### src/rtl/lut_neuron_pipe.sv
// -----------------------------------------------------------------------------
// lut_neuron_pipe
// Run-time loadable LogicNets neuron: maps an IN_W-bit fan-in vector to an
// OUT_W-bit activation through a 2**IN_W x OUT_W table held in distributed RAM.
// The table is filled over a serial config port. Lookups flow through a 2-stage
// valid/ready pipeline, so neurons can be chained layer to layer.
//
// Optional feature macro: LUT_PARITY_EN
//   Each table entry carries an even-parity bit. A bad read raises parity_err
//   alongside out_valid, and err_sticky latches it until rst or cfg_start.
//
// Ports:
//   clk, rst                 clock (rising edge), async active-high reset
//   cfg_start                pulse: (re)load the table from address 0
//   cfg_valid, cfg_data      next table word (honoured only while loading)
//   cfg_busy                 draining or loading
//   cfg_done                 one-cycle pulse on the write of the last word
//   lut_ready                table valid, lookups accepted
//   in_valid/in_ready/in_data      lookup request (in_data is the address)
//   out_valid/out_ready/out_data   lookup result
//   parity_err, err_sticky   (LUT_PARITY_EN only) read parity error flags
// -----------------------------------------------------------------------------
module lut_neuron_pipe #(
   parameter int unsigned IN_W  = 7,
   parameter int unsigned OUT_W = 2
) (
   input  logic             clk,
   input  logic             rst,
   input  logic             cfg_start,
   input  logic             cfg_valid,
   input  logic [OUT_W-1:0] cfg_data,
   output logic             cfg_busy,
   output logic             cfg_done,
   output logic             lut_ready,
   input  logic             in_valid,
   output logic             in_ready,
   input  logic [IN_W-1:0]  in_data,
   output logic             out_valid,
   input  logic             out_ready,
`ifdef LUT_PARITY_EN
   output logic [OUT_W-1:0] out_data,
   output logic             parity_err,
   output logic             err_sticky
`else
   output logic [OUT_W-1:0] out_data
`endif
);

   localparam int unsigned DEPTH = 2**IN_W;
`ifdef LUT_PARITY_EN
   localparam int unsigned MEM_W = OUT_W + 1;
`else
   localparam int unsigned MEM_W = OUT_W;
`endif
   localparam logic [IN_W-1:0] LAST_ADDR = {IN_W{1'b1}};

   typedef enum logic [1:0] {StEmpty, StDrain, StLoad, StReady} state_e;

   state_e           r_state, w_state_nxt;
   logic [IN_W-1:0]  r_addr, w_addr_nxt;
   logic             w_wr_en;
   logic [IN_W-1:0]  w_wr_addr;
   logic [MEM_W-1:0] w_wr_word;
   logic [MEM_W-1:0] w_rd_word;
   logic [MEM_W-1:0] r_mem [DEPTH];

   logic             r_v1, r_v2;
   logic [IN_W-1:0]  r_addr1;
   logic [OUT_W-1:0] r_out_data;
   logic             w_en1, w_en2, w_accept;

   // ---------------- configuration FSM ----------------
   always_ff @(posedge clk or posedge rst) begin
      if (rst) begin
         r_state <= StEmpty;
         r_addr  <= '0;
      end else begin
         r_state <= w_state_nxt;
         r_addr  <= w_addr_nxt;
      end
   end

   always_comb begin
      w_state_nxt = r_state;
      w_addr_nxt  = r_addr;
      w_wr_en     = 1'b0;
      cfg_done    = 1'b0;
      unique case (r_state)
         StEmpty: begin
            if (cfg_start) begin
               w_state_nxt = StLoad;
               w_addr_nxt  = '0;
            end
         end
         StLoad: begin
            if (cfg_start) begin
               // Restart: a coincident word lands at address 0.
               w_wr_en    = cfg_valid;
               w_addr_nxt = cfg_valid ? IN_W'(1) : '0;
            end else if (cfg_valid) begin
               w_wr_en = 1'b1;
               if (r_addr == LAST_ADDR) begin
                  cfg_done    = 1'b1;
                  w_state_nxt = StReady;
                  w_addr_nxt  = '0;
               end else begin
                  w_addr_nxt = r_addr + IN_W'(1);
               end
            end
         end
         StReady: begin
            if (cfg_start) w_state_nxt = StDrain;
         end
         StDrain: begin
            if (!r_v1 && !r_v2) begin
               w_state_nxt = StLoad;
               w_addr_nxt  = '0;
            end
         end
         default: w_state_nxt = StEmpty;
      endcase
   end

   assign cfg_busy  = (r_state == StDrain) || (r_state == StLoad);
   assign lut_ready = (r_state == StReady);

   // ---------------- table storage (not reset) ----------------
   assign w_wr_addr = cfg_start ? '0 : r_addr;
`ifdef LUT_PARITY_EN
   assign w_wr_word = {^cfg_data, cfg_data};
`else
   assign w_wr_word = cfg_data;
`endif

   always_ff @(posedge clk) begin
      if (w_wr_en) r_mem[w_wr_addr] <= w_wr_word;
   end

   assign w_rd_word = r_mem[r_addr1];

   // ---------------- lookup pipeline ----------------
   assign w_en2    = !r_v2 || out_ready;
   assign w_en1    = !r_v1 || w_en2;
   assign in_ready = (r_state == StReady) && w_en1;
   assign w_accept = in_valid && in_ready;

   always_ff @(posedge clk or posedge rst) begin
      if (rst) begin
         r_v1       <= 1'b0;
         r_v2       <= 1'b0;
         r_addr1    <= '0;
         r_out_data <= '0;
      end else begin
         if (w_accept) begin
            r_addr1 <= in_data;
            r_v1    <= 1'b1;
         end else if (w_en1) begin
            r_v1 <= 1'b0;
         end
         if (w_en2) begin
            r_out_data <= w_rd_word[OUT_W-1:0];
            r_v2       <= r_v1;
         end
      end
   end

   assign out_valid = r_v2;
   assign out_data  = r_out_data;

`ifdef LUT_PARITY_EN
   logic w_rd_err;
   logic r_parity_err, r_err_sticky;

   // Even parity over data plus stored bit must reduce to 0.
   assign w_rd_err = ^w_rd_word;

   always_ff @(posedge clk or posedge rst) begin
      if (rst) begin
         r_parity_err <= 1'b0;
         r_err_sticky <= 1'b0;
      end else begin
         if (w_en2) r_parity_err <= r_v1 && w_rd_err;
         if (cfg_start) begin
            r_err_sticky <= 1'b0;
         end else if (w_en2 && r_v1 && w_rd_err) begin
            r_err_sticky <= 1'b1;
         end
      end
   end

   assign parity_err = r_parity_err;
   assign err_sticky = r_err_sticky;
`endif

endmodule

### config.mk
export PLATFORM = ihp-sg13g2
export DESIGN_NAME = lut_neuron_pipe
export DESIGN_NICKNAME = d
export VERILOG_FILES = /design/src/rtl/lut_neuron_pipe.sv
export SDC_FILE = /design/constraint.sdc
export NUM_CORES = 1
export LEC_CHECK = 0
export BUFFER_PORTS_ARGS = -buffer_cell sg13g2_buf_2
export CORE_UTILIZATION = 40
export CTS_CLUSTER_SIZE = 6
export DETAILED_ROUTE_END_ITERATION = 6
export MAX_ROUTING_LAYER = Metal4
export SKIP_CTS_REPAIR_TIMING = 1
export SLEW_MARGIN = 20
export SYNTH_ARGS = -nofsm -noshare
export SYNTH_HDL_FRONTEND = slang
export SYNTH_SLANG_ARGS = --single-unit
### constraint.sdc
create_clock -name clk -period 1.3 [get_ports clk]
set_clock_uncertainty 0.05 [all_clocks]
set_input_delay 0.195 -clock clk [delete_from_list [all_inputs] [get_ports clk]]
set_output_delay 0.195 -clock clk [all_outputs]
set_load 0.01 [all_outputs]
After elaboration in Yosys (flattened, before gate mapping)
Memories as Yosys holds them, arrays and structs flattened. A register that Yosys moved wholly into a read port is not among the register bits.
Index checks and enable logic that the tools add are counted.
{"block": "word_totals", "mem_bits_rw": 256, "out_inout_bits": 7, "inputBits": 15, "register_bits": 18, "mem_count": 1}
{"block": "classes", "reduce_logical": 13, "n_mux": 25, "eq_ne": 11, "addsub": 1}
{"memory": "r_mem", "words": 128, "word_bits": 2, "read_ports": 1, "rd_ports_with_merged_regs": 1, "write_ports": 1, "line": "65", "source": "logic [MEM_W-1:0] r_mem [DEPTH];"}
{"cell": "$mux W7", "n": 5}
{"cell": "$pmux W7 S3", "n": 1}
{"cell": "$mux W1", "n": 12}
{"cell": "$mux W2", "n": 6}
{"cell": "$ne A2 B2 Y1 const B", "n": 6}
{"cell": "$pmux W2 S4", "n": 1}
{"cell": "$add A7 B1 Y7 const B", "n": 1}
{"cell": "$eq A7 B7 Y1 const B", "n": 1}
{"cell": "$reduce_and A6 Y1", "n": 1}
{"cell": "$eq A2 B2 Y1 const B", "n": 2}
{"cell": "$logic_and A1 B1 Y1", "n": 3}
{"cell": "$logic_or A1 B1 Y1", "n": 3}
{"cell": "$ne A3 B3 Y1 const B", "n": 1}
{"cell": "$reduce_and A3 Y1", "n": 1}
{"cell": "$reduce_bool A3 Y1", "n": 1}
{"cell": "$eq A2 B1 Y1 const B", "n": 1}
{"cell": "$logic_not A1 Y1", "n": 2}
{"cell": "$logic_not A2 Y1", "n": 1}
{"cell": "$reduce_bool A2 Y1", "n": 1}

Longest topological paths before layout
{"block": "logic_depth", "ltp_word": 6, "ltp_mapped": 9, "depth_no_buf": 6}

Least setup slack after synthesis
Ideal clock, no wire load.
{"block": "synth_timing", "path_type": "register to register", "from": "register r_addr1[2]", "to": "register r_out_data[0] (netlist: out_data[0]) (read register of r_mem)", "required_time_ns": 1.118, "path_stages_with_launch": 8, "arrival_ns": 1.116, "slack_ns": 0.003, "path_buffers": 2, "cell_sequence": "dfrbpq_1 > buf_2 > buf_8 > mux4_1 > mux4_1 > a221oi_1 > or3_1 > nand4_1"}
{"item": "start: declaration", "line": "68", "source": "logic [IN_W-1:0] r_addr1;"}
{"item": "start signal: assignment", "line": "155", "source": "r_addr1 <= in_data;"}
{"item": "end: declaration", "line": "69", "source": "logic [OUT_W-1:0] r_out_data;"}

==> flow_summary.yaml <==
final_layout:
  area_growth_syn_to_layout_pct: 26.0
  drive_gt1_frac: 0.212
  nets: 1514
  finalNonFillerCells: 1499
  insertedDiodeCount: 0
logic_synthesis:
  ys_ff_latch: 276
  synth_commonest_cells: "mux2_1, dfrbpq_1, nand2_1"
  synthCells: 1051
  synthMostInstantiatedCell: "mux2_1"
  netlist_area_mm2: 0.0249
  synth.largest_area_cell: "dfrbpq_1"
  ys_types: 37
  synth.avg_cell_area_um2: 23.7
  seq_area_frac_synth: 0.543
  synth.area.top_cells: "dfrbpq_1, mux2_1, mux4_1, nand2_1, nand2_2"
  synth_top_cell_area_share: 0.543
  ys.flop_type: "dfrbpq_1"
  synth_warnings: 1
sta:
  fmax_mhz: 689
  setup_viol: 84
  period_share: 1.12
  drv_slew: 0
  max-slew-margin-rel: 0.903
  layout_setup_ws_ps: -152
  rsz0062_at_grt: "yes"
  worst_pin_slew_ps: 242
  final-hold-violation-count: 0
  setup_tns_ps: -2260
  period_needed_ps: 1450
  drv_fanout: 0
clocking:
  cts_buffer_depth: 3
  cts_tree: "done"
  cts_buffers: 55
  htree_num_levels: 3
  insertion_delay_ps: 330
  clockRootBuffer: "buf_8"
  cts.sinks: 276
  clkTransAtPathRegs_ps: 20
power_and_ir_drop:
  ir_drop_mv: 12.8
  power.density_mw_per_mm2: 676
  p_leak_nw: 2100
  power_mw: 21.2
setup_path:
  critPathCaptureType: "register"
  worst-endpoint-arrival_ps: 1590
  crit_type: "reg2reg"
  required_ps: 1440
  cp_max_fo: 7
  start_kind: "register"
grt:
  grt_pass1_wl_um: 72500
  grt_usage: 0.108
  first_global_vias: 9867
  antenna_found_initial: 0
  grt_overflow: 0
  grt_start_max_net_pins: 9
routing:
  viasPerCell: 5.92
  postRouteAntennaNets: 0
  drt_iter0_drc: 390
  drt-wirelength-per-cell_um: 31.8
  vias: 8867
  drt-total-wl_um: 47700
  dr.pass1.iters: 4
  wl_metal4_um: 1700
  wl_metal3_um: 21600
  drc: 0
  wl_metal2_um: 24400
  top_layer: "Metal4"
run_status:
  violations: "negative setup slack"
  status: "finished, violations left"
die:
  dieArea_mm2: 0.0809
  fp.dieH_um: 284
  ioPinCount: 22
  initial_utilization: 0.407
  core_mm2: 0.0612
  taps: 0
  die_w_um: 284
  fp-row-count: 65
hold_path:
  hp-class: "in2reg"
placed_design:
  dp.cells: 1424
  port_buffers: 21
  gp_congestion: 0.572
  dp_hpwl_um: 35800
run:
  maxCapViolations: 0
-- worst paths after layout --
| check | to | cells past startpoint | from | slack (ps) |
|---|---|---|---|---|
| max | out_data[0] | 8 | r_addr1[2] | -150 |
| min | r_addr1[0] | 2 | in_data[0] | 30 |
| max reg2reg | out_data[0] | 8 | r_addr1[2] | -150 |
| min reg2reg | r_mem[55][0] | 1 | r_mem[55][0] | 260 |
| max in group asynchronous | out_data[0] | 3 | rst | 730 |
| min in group asynchronous | r_addr1[0] | 2 | rst | 230 |
-- cells in the final DEF (no fill, tap or decap), types with 44 or more instances in the layout --
cell | Yosys | final
mux2_1 | 295 | 295
tiehi | 1 | 256
buf_1 | 39 | 99
nand2_2 | 44 | 74
buf_2 | 28 | 48
buf_8 | 8 | 65
nor2_2 | 9 | 44
mux4_1 | 54 | 54
buf_16 | 0 | 50
dfrbpq_1 | 276 | 273
-- power by group --
part	switching (mW)	internal, mW	total (mW)
clock network	2.74	5.83	8.58
registers	0.0486	11.6	11.7
logic	0.460	0.469	0.929
-- metal layers --
metal	track usage	up-vias
Metal1	-	4676
Metal2	0.186	4031
Metal3	0.128	160
Metal4	0.00350	0
Metal5	-	-
-- cells by family after synthesis --
group / share of synthesized area
buffers and inverters: 0.0366
other: 0.000292
xor gates and xnor gates: 0.000583
muxes: 0.298
AOI/OAI and AO/OA: 0.0193
and+or+nand+nor: 0.102
DFF: 0.543
-- worst max-delay path, stage by stage, from the launching register on --
cell	delay, ps
dfrbpq_2	200
buf_8	110
buf_8	100
mux4_1	230
nand2_1	70
and4_1	100
a221oi_1	170
nand4_1	180
nand4_1	90
-- registers in the layout, indices dropped and copies added (netlist names) --
register / count
r_v1: 1
r_addr: 7
out_data: 2
r_mem: 256
r_addr1: 7
r_state: 2
out_valid: 1
-- through the flow --
step | hold slack [ps] | area, um^2 | setup slack [ps] | utilization
floorplan | 233 | 26700 | 2.54 | -
global placement | 259 | 28400 | -209 | 0.464
detailed placement | 261 | 28400 | -224 | 0.464
CTS | -1.60 | 30800 | -400 | 0.503
global route | 1.09 | 31300 | -268 | 0.512
finish | 28.1 | 31300 | -152 | 0.512
-- layout make-up --
cell class | count | area [um^2]
tie cells | 256 | 1860
clock buffers | 57 | 2390
inverters | 10 | 54.4
flip-flops and latches | 276 | 13500
repair buffers | 220 | 2790
fillers | 3256 | 29900
multi-input cells | 680 | 10700
(Power assumes the default switching activity.)
